Note: the PDK is modified. The flow below ran on ASAP7 with modified .lib files, in which the cells' delays, pin capacitances and power were randomly rescaled. The results are therefore not those of the original ASAP7. The other PDK files (.lef, .gds, wire RC) are unchanged.

===== config.mk =====
export PLATFORM = asap7
export DESIGN_NAME = multicycle_ctrl_flat
export DESIGN_NICKNAME = d
export VERILOG_FILES = /design/src/rtl/multicycle_ctrl_if.sv /design/src/rtl/multicycle_ctrl.sv /design/src/flat_wrapper.sv
export SDC_FILE = /design/constraint.sdc
export NUM_CORES = 1
export LEC_CHECK = 0
export ABC_AREA = 1
export BC_NLDM_LIB_FILES = /design/modified/asap7sc7p5t_AO_RVT_FF_nldm_211120.lib /design/modified/asap7sc7p5t_INVBUF_RVT_FF_nldm_220122.lib /design/modified/asap7sc7p5t_OA_RVT_FF_nldm_211120.lib /design/modified/asap7sc7p5t_SIMPLE_RVT_FF_nldm_211120.lib /design/modified/asap7sc7p5t_SEQ_RVT_FF_nldm_220123.lib
export BUFFER_PORTS_ARGS = -buffer_cell BUFx3_ASAP7_75t_R
export CORE_AREA = 2 2 10.7 10.9
export CORNER = BC
export DETAILED_ROUTE_END_ITERATION = 8
export DIE_AREA = 0 0 12.7 12.9
export HOLD_SLACK_MARGIN = 10.0
export PLACE_DENSITY = 0.82
export SYNTH_ARGS = -nofsm -noshare
export SYNTH_HDL_FRONTEND = slang
export SYNTH_SLANG_ARGS = --single-unit

===== constraint.sdc =====
# times in ps, capacitances in fF
create_clock -name clk_i -period 260 [get_ports clk_i]
set_input_delay 13 -clock clk_i [delete_from_list [all_inputs] [get_ports clk_i]]
set_output_delay 13 -clock clk_i [all_outputs]
set_load 3 [all_outputs]

===== src/rtl/multicycle_ctrl_if.sv =====
// Instruction/data memory handshake bundle for the RV32I multi-cycle controller.
// master = controller side, slave = memory side.
interface multicycle_ctrl_if;
  logic        imem_req_o;
  logic        imem_ack_i;
  logic [31:0] imem_rdata_i;
  logic        dmem_req_o;
  logic        dmem_we_o;
  logic        dmem_ack_i;

  modport master (
    output imem_req_o, dmem_req_o, dmem_we_o,
    input  imem_ack_i, imem_rdata_i, dmem_ack_i
  );

  modport slave (
    input  imem_req_o, dmem_req_o, dmem_we_o,
    output imem_ack_i, imem_rdata_i, dmem_ack_i
  );
endinterface


===== src/rtl/multicycle_ctrl.sv =====
// Multi-cycle control FSM for the RV32I datapath: sequences fetch/decode/exec/mem/wb,
// drives ALU op and mux selects, and arbitrates the shared imem/dmem handshakes.
module multicycle_ctrl #(
  parameter int unsigned ACK_TIMEOUT = 255
) (
  input  logic               clk_i,
  input  logic               res_i,
  multicycle_ctrl_if.master  bus,
  input  logic               branch_taken_i,
  output logic [31:0]        instr_o,
  output logic [3:0]         alu_ctrl_o,
  output logic [1:0]         src_a_sel_o,
  output logic               src_b_sel_o,
  output logic [1:0]         wb_sel_o,
  output logic [1:0]         pc_sel_o,
  output logic               pc_we_o,
  output logic               rf_we_o,
  output logic               retire_o,
  output logic [1:0]         trap_o
);

  typedef enum logic [2:0] {
    IDLE, FETCH, DECODE, EXEC, MEM, WB, TRAP
  } state_t;

  localparam logic [6:0] OPC_OP     = 7'b0110011;
  localparam logic [6:0] OPC_OPIMM  = 7'b0010011;
  localparam logic [6:0] OPC_LOAD   = 7'b0000011;
  localparam logic [6:0] OPC_STORE  = 7'b0100011;
  localparam logic [6:0] OPC_BRANCH = 7'b1100011;
  localparam logic [6:0] OPC_JAL    = 7'b1101111;
  localparam logic [6:0] OPC_JALR   = 7'b1100111;
  localparam logic [6:0] OPC_LUI    = 7'b0110111;
  localparam logic [6:0] OPC_AUIPC  = 7'b0010111;

  localparam logic [3:0] ALU_ADD = 4'd0, ALU_SUB = 4'd1, ALU_AND = 4'd2, ALU_OR = 4'd3,
                         ALU_XOR = 4'd4, ALU_SLT = 4'd5, ALU_SLTU = 4'd6, ALU_SLL = 4'd7,
                         ALU_SRL = 4'd8, ALU_SRA = 4'd9;

  localparam logic [8:0] TIMEOUT_LIM = 9'(ACK_TIMEOUT);

  state_t      state_q, state_d;
  logic [31:0] ir_q, ir_d;
  logic [7:0]  cnt_q, cnt_d;
  logic [1:0]  trap_q, trap_d;

  logic [6:0] opcode;
  logic [2:0] funct3;
  logic       f7b5;
  logic       is_op, is_opimm, is_load, is_store, is_branch, is_jal, is_jalr, is_lui, is_auipc;
  logic       legal;
  logic       expire;
  logic [3:0] alu_op;
  logic [1:0] src_a;
  logic       src_b;

  assign opcode    = ir_q[6:0];
  assign funct3    = ir_q[14:12];
  assign f7b5      = ir_q[30];
  assign is_op     = (opcode == OPC_OP);
  assign is_opimm  = (opcode == OPC_OPIMM);
  assign is_load   = (opcode == OPC_LOAD);
  assign is_store  = (opcode == OPC_STORE);
  assign is_branch = (opcode == OPC_BRANCH);
  assign is_jal    = (opcode == OPC_JAL);
  assign is_jalr   = (opcode == OPC_JALR);
  assign is_lui    = (opcode == OPC_LUI);
  assign is_auipc  = (opcode == OPC_AUIPC);
  assign legal     = is_op | is_opimm | is_load | is_store | is_branch |
                     is_jal | is_jalr | is_lui | is_auipc;

  // The cycle that would take the wait count to the limit expires, unless ack arrives.
  assign expire = (({1'b0, cnt_q} + 9'd1) >= TIMEOUT_LIM);

  always_comb begin
    alu_op = ALU_ADD;
    src_a  = 2'b00;
    src_b  = 1'b1;
    if (is_op || is_opimm) begin
      src_b = is_opimm;
      unique case (funct3)
        3'b000:  alu_op = (is_op && f7b5) ? ALU_SUB : ALU_ADD;
        3'b001:  alu_op = ALU_SLL;
        3'b010:  alu_op = ALU_SLT;
        3'b011:  alu_op = ALU_SLTU;
        3'b100:  alu_op = ALU_XOR;
        3'b101:  alu_op = f7b5 ? ALU_SRA : ALU_SRL;
        3'b110:  alu_op = ALU_OR;
        default: alu_op = ALU_AND;
      endcase
    end else if (is_branch) begin
      src_b = 1'b0;
      unique case (funct3[2:1])
        2'b10:   alu_op = ALU_SLT;
        2'b11:   alu_op = ALU_SLTU;
        default: alu_op = ALU_SUB;
      endcase
    end else if (is_lui) begin
      src_a = 2'b10;
    end else if (is_auipc || is_jal) begin
      src_a = 2'b01;
    end
  end

  always_ff @(posedge clk_i or negedge res_i) begin
    if (!res_i) begin
      state_q <= IDLE;
      ir_q    <= 32'h0000_0013;
      cnt_q   <= '0;
      trap_q  <= '0;
    end else begin
      state_q <= state_d;
      ir_q    <= ir_d;
      cnt_q   <= cnt_d;
      trap_q  <= trap_d;
    end
  end

  // cnt_d defaults to 0 so every state entry starts the wait count afresh.
  always_comb begin
    state_d        = state_q;
    ir_d           = ir_q;
    cnt_d          = '0;
    trap_d         = trap_q;
    bus.imem_req_o = 1'b0;
    bus.dmem_req_o = 1'b0;
    bus.dmem_we_o  = 1'b0;
    alu_ctrl_o     = '0;
    src_a_sel_o    = '0;
    src_b_sel_o    = 1'b0;
    wb_sel_o       = '0;
    pc_sel_o       = '0;
    pc_we_o        = 1'b0;
    rf_we_o        = 1'b0;
    retire_o       = 1'b0;

    unique case (state_q)
      IDLE: state_d = FETCH;

      FETCH: begin
        bus.imem_req_o = 1'b1;
        if (bus.imem_ack_i) begin
          ir_d    = bus.imem_rdata_i;
          state_d = DECODE;
        end else if (expire) begin
          state_d = TRAP;
          trap_d  = 2'b10;
        end else begin
          cnt_d = cnt_q + 8'd1;
        end
      end

      DECODE: begin
        if (legal) begin
          state_d = EXEC;
        end else begin
          state_d = TRAP;
          trap_d  = 2'b01;
        end
      end

      EXEC: begin
        alu_ctrl_o  = alu_op;
        src_a_sel_o = src_a;
        src_b_sel_o = src_b;
        if (is_branch) begin
          pc_sel_o = branch_taken_i ? 2'b01 : 2'b00;
          pc_we_o  = 1'b1;
          retire_o = 1'b1;
          state_d  = FETCH;
        end else if (is_load || is_store) begin
          state_d = MEM;
        end else begin
          state_d = WB;
        end
      end

      MEM: begin
        bus.dmem_req_o = 1'b1;
        bus.dmem_we_o  = is_store;
        alu_ctrl_o     = alu_op;
        src_a_sel_o    = src_a;
        src_b_sel_o    = src_b;
        if (bus.dmem_ack_i) begin
          if (is_store) begin
            pc_we_o  = 1'b1;
            retire_o = 1'b1;
            state_d  = FETCH;
          end else begin
            state_d = WB;
          end
        end else if (expire) begin
          state_d = TRAP;
          trap_d  = 2'b10;
        end else begin
          cnt_d = cnt_q + 8'd1;
        end
      end

      WB: begin
        alu_ctrl_o  = alu_op;
        src_a_sel_o = src_a;
        src_b_sel_o = src_b;
        rf_we_o     = (ir_q[11:7] != 5'd0);
        pc_we_o     = 1'b1;
        retire_o    = 1'b1;
        pc_sel_o    = is_jal ? 2'b01 : (is_jalr ? 2'b10 : 2'b00);
        wb_sel_o    = (is_jal || is_jalr) ? 2'b10 : (is_load ? 2'b01 : 2'b00);
        state_d     = FETCH;
      end

      default: state_d = TRAP;
    endcase
  end

  assign instr_o = ir_q;
  assign trap_o  = trap_q;

endmodule


===== src/flat_wrapper.sv =====
// flat-port wrapper written by rule: the top's interface ports become plain ports
module multicycle_ctrl_flat 
#(
  parameter int unsigned ACK_TIMEOUT = 255
)
  (clk_i, res_i, branch_taken_i, instr_o, alu_ctrl_o, src_a_sel_o, src_b_sel_o, wb_sel_o, pc_sel_o, pc_we_o, rf_we_o, retire_o, trap_o, bus_imem_req_o, bus_dmem_req_o, bus_dmem_we_o, bus_imem_ack_i, bus_imem_rdata_i, bus_dmem_ack_i);
  multicycle_ctrl_if bus_i ();
  input  logic clk_i;
  input  logic res_i;
  input  logic branch_taken_i;
  output logic [31:0] instr_o;
  output logic [3:0] alu_ctrl_o;
  output logic [1:0] src_a_sel_o;
  output logic src_b_sel_o;
  output logic [1:0] wb_sel_o;
  output logic [1:0] pc_sel_o;
  output logic pc_we_o;
  output logic rf_we_o;
  output logic retire_o;
  output logic [1:0] trap_o;
  output wire logic [$bits(bus_i.imem_req_o)-1:0] bus_imem_req_o;
  output wire logic [$bits(bus_i.dmem_req_o)-1:0] bus_dmem_req_o;
  output wire logic [$bits(bus_i.dmem_we_o)-1:0] bus_dmem_we_o;
  input wire logic [$bits(bus_i.imem_ack_i)-1:0] bus_imem_ack_i;
  input wire logic [$bits(bus_i.imem_rdata_i)-1:0] bus_imem_rdata_i;
  input wire logic [$bits(bus_i.dmem_ack_i)-1:0] bus_dmem_ack_i;
  assign bus_imem_req_o = bus_i.imem_req_o;
  assign bus_dmem_req_o = bus_i.dmem_req_o;
  assign bus_dmem_we_o = bus_i.dmem_we_o;
  assign bus_i.imem_ack_i = bus_imem_ack_i;
  assign bus_i.imem_rdata_i = bus_imem_rdata_i;
  assign bus_i.dmem_ack_i = bus_dmem_ack_i;
  multicycle_ctrl #(.ACK_TIMEOUT(ACK_TIMEOUT)) u_core (.clk_i(clk_i), .res_i(res_i), .bus(bus_i), .branch_taken_i(branch_taken_i), .instr_o(instr_o), .alu_ctrl_o(alu_ctrl_o), .src_a_sel_o(src_a_sel_o), .src_b_sel_o(src_b_sel_o), .wb_sel_o(wb_sel_o), .pc_sel_o(pc_sel_o), .pc_we_o(pc_we_o), .rf_we_o(rf_we_o), .retire_o(retire_o), .trap_o(trap_o));
endmodule

===== asap7_excerpts/config.mk =====
# Excerpt of asap7/config.mk
# A value set with ?= is a default, which the design's own settings replace.
export DONT_USE_CELLS          = *x1p*_ASAP7* *xp*_ASAP7*
export DONT_USE_CELLS          += SDF* ICG*
export PLACE_DENSITY ?= 0.60
export MIN_ROUTING_LAYER       ?= M2
export MIN_CLK_ROUTING_LAYER   ?= M4
export MAX_ROUTING_LAYER       ?= M7

===== asap7_excerpts/tech.lef =====
# Excerpt of asap7/lef/asap7_tech_1x_201209.lef
LAYER M1
  TYPE ROUTING ;
  DIRECTION VERTICAL ;
  PITCH 0.036 ;
  WIDTH 0.018 ;
END M1
LAYER M2
  TYPE ROUTING ;
  DIRECTION HORIZONTAL ;
  WIDTH 0.018 ;
  PITCH 0.045 0.036 ;
END M2
LAYER M3
  TYPE ROUTING ;
  DIRECTION VERTICAL ;
  PITCH 0.036 ;
  WIDTH 0.018 ;
END M3
LAYER M4
  TYPE ROUTING ;
  DIRECTION HORIZONTAL ;
  PITCH 0.048 ;
  WIDTH 0.024 ;
END M4
LAYER M5
  TYPE ROUTING ;
  DIRECTION VERTICAL ;
  PITCH 0.048 ;
  WIDTH 0.024 ;
END M5
LAYER M6
  TYPE ROUTING ;
  DIRECTION HORIZONTAL ;
  PITCH 0.064 ;
  WIDTH 0.032 ;
END M6
LAYER M7
  TYPE ROUTING ;
  DIRECTION VERTICAL ;
  PITCH 0.064 ;
  WIDTH 0.032 ;
  TYPE ROUTING ;
  DIRECTION VERTICAL ;
END M7
# Excerpt of asap7/lef/asap7sc7p5t_28_R_1x_220121a.lef
SITE asap7sc7p5t
  CLASS CORE ;
  SIZE 0.054 BY 0.270 ;
END asap7sc7p5t

===== asap7_excerpts/setRC.tcl =====
# Excerpt of asap7/setRC.tcl
# kohm/um and fF/um, for estimates until the routed wires are extracted.
set_layer_rc -layer M2 -resistance 4.62311E-02 -capacitance 1.84542E-01
set_layer_rc -layer M3 -resistance 3.63251E-02 -capacitance 1.53955E-01
set_layer_rc -layer M4 -resistance 2.03083E-02 -capacitance 1.89434E-01
set_layer_rc -layer M5 -resistance 1.93005E-02 -capacitance 1.71593E-01
set_layer_rc -layer M6 -resistance 1.18619E-02 -capacitance 1.76146E-01
set_layer_rc -layer M7 -resistance 1.25311E-02 -capacitance 1.47030E-01
set_wire_rc -signal -resistance 3.23151E-02 -capacitance 1.73323E-01
set_wire_rc -clock -resistance 5.13971E-02 -capacitance 1.44549E-01

===== asap7_excerpts/modified/cells.lib =====
/* modified .lib: these are not the original PDK's values */
/* Excerpt of the modified library that the flow read. It holds, for a selection of cell families,
   the type with the most instances after synthesis. Some cells of the worst setup path after layout
   are included. Some of that path's arcs have their delay table, with only the index points near
   the path's slews and loads. Further tables are examples, with their first few index points only.
   All files have the units and conditions of the first. Everything else is left out. */
/* /design/modified/asap7sc7p5t_AO_RVT_FF_nldm_211120.lib (modified) */
library (asap7sc7p5t_AO_RVT_FF_nldm_211120) {
  delay_model : table_lookup;
  capacitive_load_unit (1,ff);
  leakage_power_unit : "1pW";
  time_unit : "1ps";
  voltage_unit : "1V";
  input_threshold_pct_fall : 50;
  input_threshold_pct_rise : 50;
  nom_voltage : 0.77;
  output_threshold_pct_fall : 50;
  output_threshold_pct_rise : 50;
  slew_lower_threshold_pct_fall : 10;
  slew_lower_threshold_pct_rise : 10;
  slew_upper_threshold_pct_fall : 90;
  slew_upper_threshold_pct_rise : 90;
  lu_table_template (delay_template_7x7_x1) {
    variable_1 : input_net_transition;
    variable_2 : total_output_net_capacitance;
  }
  power_lut_template (power_template_7x7_x1) {
    variable_1 : input_transition_time;
    variable_2 : total_output_net_capacitance;
  }
  cell (AO21x1_ASAP7_75t_R) {
    area : 0.08748;
    leakage_power () {
      value : 88.5763;
    }
    pin (Y) {
      direction : output;
      function : "(A1 * A2) + (B)";
      max_capacitance : 46.08;
      timing () {
        related_pin : "A1";
        timing_sense : positive_unate;
        timing_type : combinational;
        cell_fall (delay_template_7x7_x1) {
          index_1 ("10, 20, 40");
          index_2 ("0.72, 1.44, 2.88");
          values ( \
            "10.7097, 12.194, 14.7697", \
            "12.6656, 14.162, 16.7426", \
            "15.5273, 17.0574, 19.712" \
          );
        }
      }
      internal_power () {
        related_pin : "B";
        when : "(!A1 * !A2)";
        rise_power (power_template_7x7_x1) {
          index_1 ("5, 10, 20");
          index_2 ("0.72, 1.44");
          values ( \
            "0.103387, 0.108251", \
            "0.0984231, 0.102425", \
            "0.0955164, 0.0991443" \
          );
        }
      }
    }
    pin (A1) {
      direction : input;
      capacitance : 0.849411;
    }
    pin (A2) {
      direction : input;
      capacitance : 0.868817;
    }
    pin (B) {
      direction : input;
      capacitance : 0.869214;
    }
  }
}
/* /design/modified/asap7sc7p5t_INVBUF_RVT_FF_nldm_220122.lib (modified) */
library (asap7sc7p5t_INVBUF_RVT_FF_nldm_211120) {
  lu_table_template (delay_template_7x7_x1) {
    variable_1 : input_net_transition;
    variable_2 : total_output_net_capacitance;
  }
  cell (BUFx3_ASAP7_75t_R) {
    area : 0.08748;
    pin (Y) {
      direction : output;
      function : "A";
      max_capacitance : 92.16;
      timing () {
        related_pin : "A";
        timing_sense : positive_unate;
        timing_type : combinational;
        cell_fall (delay_template_7x7_x1) {
          index_1 ("5, 10");
          index_2 ("2.88, 5.76");
          values ( \
            "9.37428, 11.2214", \
            "10.4725, 12.3151" \
          );
        }
      }
    }
    pin (A) {
      direction : input;
      capacitance : 0.790605;
    }
  }
  cell (BUFx6f_ASAP7_75t_R) {
    area : 0.1458;
    leakage_power () {
      value : 169.605;
    }
    pin (Y) {
      direction : output;
      function : "A";
      max_capacitance : 184.32;
    }
    pin (A) {
      direction : input;
      capacitance : 1.5198;
    }
  }
  cell (INVx1_ASAP7_75t_R) {
    area : 0.04374;
    leakage_power () {
      value : 34.5732;
    }
    pin (Y) {
      direction : output;
      function : "!A";
      max_capacitance : 46.08;
    }
    pin (A) {
      direction : input;
      capacitance : 0.64953;
    }
  }
  cell (INVx2_ASAP7_75t_R) {
    area : 0.05832;
    pin (Y) {
      direction : output;
      function : "!A";
      max_capacitance : 92.16;
      timing () {
        related_pin : "A";
        timing_sense : negative_unate;
        timing_type : combinational;
        cell_fall (delay_template_7x7_x1) {
          index_1 ("5, 10, 20");
          index_2 ("2.88, 5.76");
          values ( \
            "3.7847, 5.84935", \
            "4.69716, 6.80553", \
            "6.00585, 8.63211" \
          );
        }
      }
    }
    pin (A) {
      direction : input;
      capacitance : 1.25443;
    }
  }
}
/* /design/modified/asap7sc7p5t_OA_RVT_FF_nldm_211120.lib (modified) */
library (asap7sc7p5t_OA_RVT_FF_nldm_211120) {
  lu_table_template (delay_template_7x7_x1) {
    variable_1 : input_net_transition;
    variable_2 : total_output_net_capacitance;
  }
  cell (OA21x2_ASAP7_75t_R) {
    area : 0.10206;
    leakage_power () {
      value : 86.4269;
    }
    pin (Y) {
      direction : output;
      function : "(A1 * B) + (A2 * B)";
      max_capacitance : 92.16;
      timing () {
        related_pin : "A1";
        timing_sense : positive_unate;
        timing_type : combinational;
        cell_rise (delay_template_7x7_x1) {
          index_1 ("5, 10, 20");
          index_2 ("1.44, 2.88");
          values ( \
            "16.2535, 18.8833", \
            "17.7722, 20.4027", \
            "20.684, 23.2874" \
          );
        }
      }
    }
    pin (A1) {
      direction : input;
      capacitance : 0.649275;
    }
    pin (A2) {
      direction : input;
      capacitance : 0.680915;
    }
    pin (B) {
      direction : input;
      capacitance : 0.668137;
    }
  }
}
/* /design/modified/asap7sc7p5t_SIMPLE_RVT_FF_nldm_211120.lib (modified) */
library (asap7sc7p5t_SIMPLE_RVT_FF_nldm_250407) {
  lu_table_template (delay_template_7x7) {
    variable_1 : input_net_transition;
    variable_2 : total_output_net_capacitance;
  }
  power_lut_template (power_template_7x7) {
    variable_1 : input_transition_time;
    variable_2 : total_output_net_capacitance;
  }
  cell (AND2x2_ASAP7_75t_R) {
    area : 0.08748;
    cell_leakage_power : 86.82;
    leakage_power () {
      value : 86.82;
    }
    pin (Y) {
      direction : output;
      function : "(A * B)";
      max_capacitance : 92.16;
      timing () {
        related_pin : "A";
        timing_sense : positive_unate;
        timing_type : combinational;
        cell_rise (delay_template_7x7) {
          index_1 ("5, 10, 20");
          index_2 ("1.44, 2.88");
          values ( \
            "14.22, 16.6549", \
            "15.1692, 17.6017", \
            "16.8631, 19.3085" \
          );
        }
      }
    }
    pin (A) {
      direction : input;
      capacitance : 0.508974;
    }
    pin (B) {
      direction : input;
      capacitance : 0.51931;
    }
  }
  cell (NAND2x1_ASAP7_75t_R) {
    area : 0.08748;
    cell_leakage_power : 51.116;
    leakage_power () {
      value : 51.116;
    }
    pin (Y) {
      direction : output;
      function : "(!A) + (!B)";
      max_capacitance : 46.08;
      timing () {
        related_pin : "A";
        timing_sense : negative_unate;
        timing_type : combinational;
        cell_rise (delay_template_7x7) {
          index_1 ("40, 80");
          index_2 ("2.88, 5.76");
          values ( \
            "14.9278, 20.094", \
            "20.1943, 26.9498" \
          );
        }
      }
    }
    pin (A) {
      direction : input;
      capacitance : 1.13293;
    }
    pin (B) {
      direction : input;
      capacitance : 1.13458;
    }
  }
  cell (NOR2x1_ASAP7_75t_R) {
    area : 0.08748;
    cell_leakage_power : 29.8174;
    leakage_power () {
      value : 29.8174;
    }
    pin (Y) {
      direction : output;
      function : "(!A * !B)";
      max_capacitance : 46.08;
      timing () {
        related_pin : "B";
        timing_sense : negative_unate;
        timing_type : combinational;
        cell_fall (delay_template_7x7) {
          index_1 ("20, 40");
          index_2 ("0.72, 1.44, 2.88");
          values ( \
            "8.81029, 11.4265, 15.6103", \
            "11.1162, 14.5169, 20.0074" \
          );
        }
      }
      internal_power () {
        related_pin : "B";
        rise_power (power_template_7x7) {
          index_1 ("5, 10");
          index_2 ("0.72, 1.44");
          values ( \
            "0.460394, 0.471034", \
            "0.448564, 0.457388" \
          );
        }
      }
    }
    pin (A) {
      direction : input;
      capacitance : 0.980496;
    }
    pin (B) {
      direction : input;
      capacitance : 0.993771;
    }
  }
  cell (OR2x2_ASAP7_75t_R) {
    area : 0.08748;
    cell_leakage_power : 73.6913;
    leakage_power () {
      value : 73.6913;
    }
    pin (Y) {
      direction : output;
      function : "(A) + (B)";
      max_capacitance : 92.16;
      timing () {
        related_pin : "A";
        timing_sense : positive_unate;
        timing_type : combinational;
        cell_rise (delay_template_7x7) {
          index_1 ("5, 10");
          index_2 ("1.44, 2.88");
          values ( \
            "8.99873, 10.4826", \
            "9.98197, 11.462" \
          );
        }
      }
    }
    pin (A) {
      direction : input;
      capacitance : 0.67746;
    }
    pin (B) {
      direction : input;
      capacitance : 0.67501;
    }
  }
  cell (TIEHIx1_ASAP7_75t_R) {
    area : 0.04374;
    cell_leakage_power : 0.544853;
    leakage_power () {
      value : 0.544853;
    }
    pin (H) {
      direction : output;
      function : "1";
    }
  }
  cell (XNOR2x2_ASAP7_75t_R) {
    area : 0.16038;
    cell_leakage_power : 80.2698;
    leakage_power () {
      value : 80.2698;
    }
    pin (Y) {
      direction : output;
      function : "(A * B) + (!A * !B)";
      max_capacitance : 92.16;
      timing () {
        related_pin : "A";
        timing_sense : non_unate;
        timing_type : combinational;
        cell_rise (delay_template_7x7) {
          index_1 ("5, 10");
          index_2 ("1.44, 2.88");
          values ( \
            "19.6985, 21.8526", \
            "20.7962, 22.9553" \
          );
        }
      }
    }
    pin (A) {
      direction : input;
      capacitance : 1.23375;
    }
    pin (B) {
      direction : input;
      capacitance : 1.15635;
    }
  }
}
/* /design/modified/asap7sc7p5t_SEQ_RVT_FF_nldm_220123.lib (modified) */
library (asap7sc7p5t_SEQ_RVT_FF_nldm_220123) {
  lu_table_template (delay_template_7x7) {
    variable_1 : input_net_transition;
    variable_2 : total_output_net_capacitance;
  }
  power_lut_template (passive_power_template_7x1) {
    variable_1 : input_transition_time;
  }
  cell (DFFASRHQNx1_ASAP7_75t_R) {
    area : 0.37908;
    leakage_power () {
      value : 188.764;
    }
    pin (QN) {
      direction : output;
      function : "IQN";
      max_capacitance : 46.08;
      timing () {
        related_pin : "CLK";
        timing_sense : non_unate;
        timing_type : rising_edge;
        cell_fall (delay_template_7x7) {
          index_1 ("20, 40, 80");
          index_2 ("5.76, 11.52");
          values ( \
            "51.0132, 64.0605", \
            "54.4953, 67.5506", \
            "59.1216, 72.1908" \
          );
        }
      }
    }
    pin (CLK) {
      direction : input;
      capacitance : 0.684287;
      internal_power () {
        when : "(!D * !RESETN * !SETN * !QN)";
        rise_power (passive_power_template_7x1) {
          index_1 ("5, 10, 20");
          values ( \
            "0.237495, 0.234059, 0.23073" \
          );
        }
      }
    }
    pin (D) {
      direction : input;
      capacitance : 0.847863;
    }
    pin (RESETN) {
      direction : input;
      capacitance : 1.09196;
    }
    pin (SETN) {
      direction : input;
      capacitance : 1.58367;
    }
    ff (IQN,IQNN) {
      clear : "!SETN";
      clocked_on : "CLK";
      next_state : "!D";
      preset : "!RESETN";
    }
  }
}

The following results are with the modified .lib, not the original.
### After elaboration in Yosys (flattened, before gate mapping)

Index checks and enable logic that the tools add are counted.

| storage, ports and cells | value |
|---|---|
| output and inout port bits | 51 |
| logic and storage cells | 101 |
| bits of input ports | 37 |
| register bits after elaboration | 45 |

| cells by class | value |
|---|---|
| $add $sub $neg | 2 |
| equality and inequality tests | 25 |
| magnitude comparators | 1 |
| bitwise gates (word level) | 8 |
| reductions and logical operators | 13 |
| multiplexer cells | 48 |

Operators by type and width:

| kind | number |
|---|---|
| 4-bit one-hot mux with 7 select lines | 1 |
| 2-bit two-way mux | 13 |
| 8-bit two-way mux | 3 |
| 7-bit by 6-bit equality test with 1-bit output, second input constant | 3 |
| 7-bit equality test, second input constant | 3 |
| 3-bit two-way mux | 6 |
| 1-bit two-way mux | 16 |
| 8-bit one-hot mux with 2 select lines | 1 |
| 3-bit equality test, second input constant | 5 |
| 3-bit one-hot mux with 5 select lines | 1 |
| 7-bit by 5-bit equality test with 1-bit output, second input constant | 2 |
| 3-bit by 2-bit equality test with 1-bit output, second input constant | 4 |
| 4-bit two-way mux | 3 |
| 8-bit by 1-bit adder with 9-bit output, second input constant | 1 |
| 9-bit by 8-bit greater-or-equal comparator with 1-bit output, second input constant | 1 |
| 8-bit by 1-bit adder with 8-bit output, second input constant | 1 |
| 1-bit OR | 8 |
| 7-bit by 2-bit equality test with 1-bit output, second input constant | 1 |
| 3-bit by 1-bit equality test with 1-bit output, second input constant | 2 |
| 3-bit logical NOT | 2 |
| 2-bit != test, second input constant | 3 |
| 2-bit one-hot mux with 3 select lines | 1 |
| 3-bit one-hot mux with 2 select lines | 1 |
| 5-bit nonzero test | 1 |
| other kinds (10) | 14 |

### Logic depth before layout (Yosys ltp)

| depth | value |
|---|---|
| depth in word-level cells | 11 |
| depth in mapped cells | 12 |
| depth with buffers taken out | 12 |

### Least setup slack after synthesis

Ideal clock, no wire load.

| timing | value |
|---|---|
| path type | register to register |
| from | register u_core.cnt_q[0] |
| to | register u_core.trap_q[1] (netlist: u_core.trap_o[1]) |
| arrival | 126.7 ps |
| buffers on the path | 0 |
| setup time | 12.2 ps |
| cell stages (with the launch flop) | 13 |
| setup slack | 121.1 ps |
| cells stage by stage | DFFASRHQNx1 > NOR2x2 > NAND2x2 > INVx2 > NAND2x2 > INVx2 > NAND2x1 > NAND2x1 > NAND2x2 > AOI21x1 > NAND2x1 > NAND2x1 > NAND2x2 |

| between the ends | value |
|---|---|
| longest elaborated chain between the ends | 5 |
| elaborated cells on any way between the ends | 6 |
| those cells by class | add/sub: 1; order compare: 1; mux: 4 |

RTL lines:

| item | line | text |
|---|---|---|
| start: declaration | multicycle_ctrl.sv:44 | `logic [7:0] cnt_q, cnt_d;` |
| start signal: assignment | multicycle_ctrl.sv:114 | `cnt_q <= cnt_d;` |
| 8-bit by 1-bit adder with 9-bit output (*) | multicycle_ctrl.sv:73 | `assign expire = (({1'b0, cnt_q} + 9'd1) >= TIMEOUT_LIM);` |
| 9-bit by 8-bit greater-or-equal comparator with 1-bit output (*) | multicycle_ctrl.sv:73 |  |
| 2-bit two-way mux (*) | -- |  |
| 2-bit two-way mux, on equally long branches | -- |  |
| 2-bit one-hot mux with 3 select lines (*) | -- |  |
| end signal: assignment | multicycle_ctrl.sv:115 | `trap_q <= trap_d;` |
| end: declaration | multicycle_ctrl.sv:45 | `logic [1:0] trap_q, trap_d;` |

Every way passes the cells marked *; elsewhere a longest branch is shown, timed or not. The select of a mux whose other input is x is not followed.
A chain may end at the register's enable or synchronous reset.

### Final worst setup path

| timing | value |
|---|---|
| from | register u_core.ir_q[6] (netlist: u_core.instr_o[6]) |
| to | output port alu_ctrl_o[0] |

| between the ends | value |
|---|---|
| longest elaborated chain between the ends | 6 |
| elaborated cells on any way between the ends | 10 |
| those cells by class | eq/ne: 3; mux: 5; reduce/logical: 2 |

RTL lines:

| item | line | text |
|---|---|---|
| start: declaration | multicycle_ctrl.sv:43 | `logic [31:0] ir_q, ir_d;` |
| start signal: assignment | multicycle_ctrl.sv:113 | `ir_q <= ir_d;` |
| 7-bit by 6-bit equality test with 1-bit output | multicycle_ctrl.sv:60 | `assign is_op = (opcode == OPC_OP);` |
| 1-bit logical AND | multicycle_ctrl.sv:82 | `3'b000: alu_op = (is_op && f7b5) ? ALU_SUB : ALU_ADD;` |
| 1-bit two-way mux | multicycle_ctrl.sv:82 |  |
| 4-bit one-hot mux with 7 select lines | multicycle_ctrl.sv:81 | `unique case (funct3)` |
| 4-bit two-way mux (*) | multicycle_ctrl.sv:79 | `if (is_op \|\| is_opimm) begin` |
| 4-bit two-way mux (*) | multicycle_ctrl.sv:137 | `unique case (state_q)` |
| end: declaration | flat_wrapper.sv:12 | `output logic [3:0] alu_ctrl_o;` |

Every way passes the cells marked *; elsewhere a longest branch is shown, timed or not.

### Cells and area after synthesis, for the excerpt's cell types

Cells by type:

| cell | number | total area (µm²) |
|---|---|---|
| INVx1 | 65 | 2.843 |
| AO21x1 | 46 | 4.024 |
| DFFASRHQNx1 | 45 | 17.059 |
| NOR2x1 | 38 | 3.324 |
| NAND2x1 | 36 | 3.149 |
| INVx2 | 11 | 0.642 |
| OR2x2 | 8 | 0.700 |
| BUFx6f | 4 | 0.583 |
| OA21x2 | 3 | 0.306 |
| BUFx3 | 3 | 0.262 |
| AND2x2 | 2 | 0.175 |
| XNOR2x2 | 1 | 0.160 |
| TIEHIx1 | 1 | 0.044 |
| types not in the excerpt (22) | 56 | 6.998 |
| total | 319 | 40.270 |

### Slew, load and delay along the final worst setup path

With extracted wires. A load is pins plus wire; the timer also models wire resistance, so a delay can differ from the table's value at that load.

| start of the path | value |
|---|---|
| path type | register to output |
| clock arrival at the launching flip-flop | 28.9 ps |

Arc by arc:

| cell | timing arc | edge in and out | wire delay to the input (ps) | slew at the input (ps) | fanout | load (fF) | arc delay (ps) |
|---|---|---|---|---|---|---|---|
| DFFASRHQNx1 | CLK -> QN | rise -> fall | 0.0 | 24.7 | 7 | 9.86 | 60.8 |
| NAND2x1 | A -> Y | fall -> rise | 0.4 | 53.0 | 3 | 2.90 | 16.6 |
| INVx2 | A -> Y | rise -> fall | 0.3 | 19.2 | 2 | 3.01 | 5.9 |
| NAND2x1 | B -> Y | fall -> rise | 0.2 | 7.6 | 5 | 5.35 | 11.7 |
| NOR2x1 | B -> Y | rise -> fall | 0.2 | 22.8 | 1 | 0.98 | 10.1 |
| AO21x1 | A1 -> Y | fall -> fall | 0.1 | 11.8 | 1 | 1.20 | 12.0 |
| NAND2x1 | B -> Y | fall -> rise | 0.0 | 6.5 | 1 | 0.91 | 4.3 |
| AO21x1 | A1 -> Y | rise -> rise | 0.1 | 6.5 | 1 | 1.54 | 10.3 |
| AOI21x1 | A2 -> Y | rise -> fall | 0.1 | 8.5 | 1 | 1.03 | 5.0 |
| BUFx3 | A -> Y | fall -> fall | 0.1 | 7.4 | 1 | 3.44 | 10.0 |

| end of the path | value |
|---|---|
| arrival | 177.7 ps |
| data required time | 247.0 ps |
| setup slack | 69.3 ps |

The following results are with the modified .lib, not the original.
==> impl_metrics.yaml <==
run_status:
  status: "finished, final reports clean"
cts:
  numCtsBuffers: 5
  ctsRootBufferMaster: "BUFx2"
  cts_sinks: 45
  path_clk_slew_ps: 27
  cts_resized: 0
  cts.htree.levels: 2
  cts_tree: "built"
  cts_buffer_depth: 2
  insertion_delay_ps: 31
synth:
  ys_top_cells_by_area: "DFFASRHQNx1, AO21x1, NOR2x1, NAND2x1, INVx1"
  yosysWarnings: 1
  synth.largest_area_cell: "DFFASRHQNx1"
  synth_commonest_cells: "INVx1, AO21x1, DFFASRHQNx1"
  yosysUniqueCellTypes: 35
  synth_top_cell_area_share_pct: 42.4
  synthCells: 319
  async_reset_ff_share_pct: 100
  synth_area_um2: 40.3
  synth-seq-cells: 45
  ys.flop_type: "DFFASRHQNx1"
  synth.avg_cell_area_um2: 0.126
  synth.most_common_cell: "INVx1"
  ys_seq_area_share_pct: 42.4
power_and_ir_drop:
  intPower_uw: 199
  power.leakage_nw: 31.3
  power.switching_uw: 136
  swShare_pct: 40.6
  p_per_area_nw_per_um2: 5640
  combPwrFrac_pct: 15.6
  seq_power_share_pct: 43.0
  ir_drop_uv: 3460
  p_clk_share_pct: 41.3
setup_path:
  timing.rr.start: "u_core.state_q[1]$_DFF_PN0_"
  crit_top_cell: "NAND2x1"
  reg2reg_to: "u_core.instr_o[16]$_DFFE_PN0P_"
  endpoint: "alu_ctrl_o[0]"
  worstPathArrival_ps: 178
  cp-end-kind: "output port"
  cp.required_ps: 247
  cp-startpoint: "u_core.instr_o[6]$_DFFE_PN0P_"
  start_kind: "register"
  cp_max_fo: 7
  worstPathCellList: "NAND2x1 > INVx2 > NAND2x1 > NOR2x1 > AO21x1 > NAND2x1 > AO21x1 > AOI21x1 > BUFx3"
  cpMaxStageDelayCell: "DFFASRHQNx1"
  r2r_cells: 8
  cpPeakStageDelay_ps: 61
  r2r_slack_ps: 90
  critPathKind: "register to output port"
timing:
  period_minus_slack_ps: 191
  hold_viol: 0
  finalSetupViolations: 0
  fmax_mhz: 5240
  tns_ps: 0
  finalClockSkew_ps: 3.83
  worst_pin_slew_ps: 126
  slew_headroom_pct: 60.7
  fin_crit_sh_pct: 73.3
  slew_violations: 0
  holdWs_ps: 10.4
  grt_setup_unrepaired: "no"
final_layout:
  antenna_cells: 0
  fin_nets: 594
  layout-drive-gt1-share_pct: 44.7
  syn_to_final_growth_pct: 47.5
global_routing:
  first_global_vias: 3416
  grt_util_all_layers_pct: 7.68
  overflow: 0
  grt_pass1_wl_um: 1660
  grt_max_degree: 65
floorplanning:
  core_area_um2: 74.6
  ioPinCount: 88
  fp.dieW_um: 12.7
  start_util_pct: 53.9
  rows: 32
  die_h_um: 12.9
  dieArea_um2: 164
run:
  cap_violations: 0
worst_hold_path:
  hold_class: "input pin to register"
drt:
  wl_um: 1050
  antenna_left: 0
  firstDrtPassIters: 4
  vias_per_cell: 5.73
  drtIter0Drc: 61
  drc: 0
  wire_per_inst_um: 1.68
  vias: 3560
placement:
  dpl.hpwl_um: 678
  port-buffer-count: 87
  gp_congestion: 0.580
## repair_timing
| action | CTS | global route |
|---|---|---|
| hold buffers | 105 | 4 |
| setup buffers | 0 | 0 |
| hold endpoints to repair | 83 | 8 |
## layout by cell type (no fill, tap or decap), types with 2 or more instances in the layout
cell	netlist	final
BUFx2	2	114
BUFx3	3	87
INVx1	65	65
AO21x1	46	46
DFFASRHQNx1	45	45
TIEHIx1	1	45
NOR2x1	38	38
NAND2x1	36	36
INVx2	11	11
NAND3x1	9	9
NAND2x2	8	8
OR2x2	8	8
AOI21x1	5	5
OR4x1	5	5
OR3x1	5	5
OR3x2	4	4
NOR2x2	3	3
OA21x2	3	3
AND2x2	2	2
OR5x1	2	2
## cell families (layout without fill, tap and decap cells)
kind of cell / count (synthesis) / count (layout) / synth area share (%)
compound gates: 61 / 61 / 14.7
xor+xnor: 2 / 2 / 0.797
buf+inv: 88 / 282 / 11.8
flops: 45 / 45 / 42.4
other cells: 1 / 45 / 0.109
simple gates: 122 / 122 / 30.2
## through the flow
step | power, mW | std cells | worst slack, ps | cell area [um2] | utilization, %
floorplan | 0.157 | 363 | 121 | 42.2 | -
global placement | 0.178 | 505 | 107 | 50.7 | 67.9
detailed placement | 0.178 | 505 | 105 | 50.7 | 67.9
CTS | 0.333 | 617 | 69.7 | 59.1 | 79.2
global route | 0.344 | 621 | 63.6 | 59.4 | 79.6
finish | 0.335 | 621 | 69.3 | 59.4 | 79.6
## flip-flops by register name, summed over array words and instances, names as in the netlist
name	cells
u_core.trap_o	2
u_core.state_q	3
u_core.cnt_q	8
u_core.instr_o	32
## power by group through the flow
stage,Clock [mW],Combinational [mW],Sequential (mW)
detailed placement,0,0.0294,0.149
finish,0.139,0.0524,0.144
global placement,0,0.0293,0.149
floorplan,0,0.00842,0.149
global route,0.144,0.0548,0.144
CTS,0.139,0.0499,0.144
## routing by layer
metal  GRT usage, %  routed length (um)
M2             14.8                 331
M3             16.7                 533
M4             2.87                 107
M5             2.96                  73
M6                0                   0
M7                0                   0
## layout make-up
class / count / area [um2]
clock buffer: 6 / 0.467
clock inverter: 1 / 0.321
fill: 325 / 15.2
inverter: 79 / 3.75
multi-input combinational: 185 / 18.4
sequential: 45 / 17.1
tap: 64 / 1.87
tie: 45 / 1.97
timing repair buffer: 196 / 15.6
## worst max-delay path, delay by kind of cell (launching register included)
family	cells	cell delay, ps
AND/OR/NAND/NOR	4	43
AO/OA/AOI/OAI	3	27
buffers and inverters	2	16
flip-flops	1	61
## worst min-delay path by stage
stage | startpoint | end | slack (ps) | depth (start not counted)
2_1_floorplan | res_i | u_core.instr_o[0]$_DFFE_PN1P_ | -9 | 0
3_3_place_gp | bus_imem_rdata_i[16] | u_core.instr_o[16]$_DFFE_PN0P_ | 21 | 2
3_5_place_dp | bus_imem_rdata_i[10] | u_core.instr_o[10]$_DFFE_PN0P_ | 21 | 2
4_1_cts | bus_imem_ack_i | u_core.trap_o[1]$_DFFE_PN0P_ | 5 | 6
5_1_grt | bus_imem_rdata_i[8] | u_core.instr_o[8]$_DFFE_PN0P_ | 10 | 5
6_report | bus_imem_rdata_i[8] | u_core.instr_o[8]$_DFFE_PN0P_ | 10 | 5
Power figures use the tool's default switching activity.
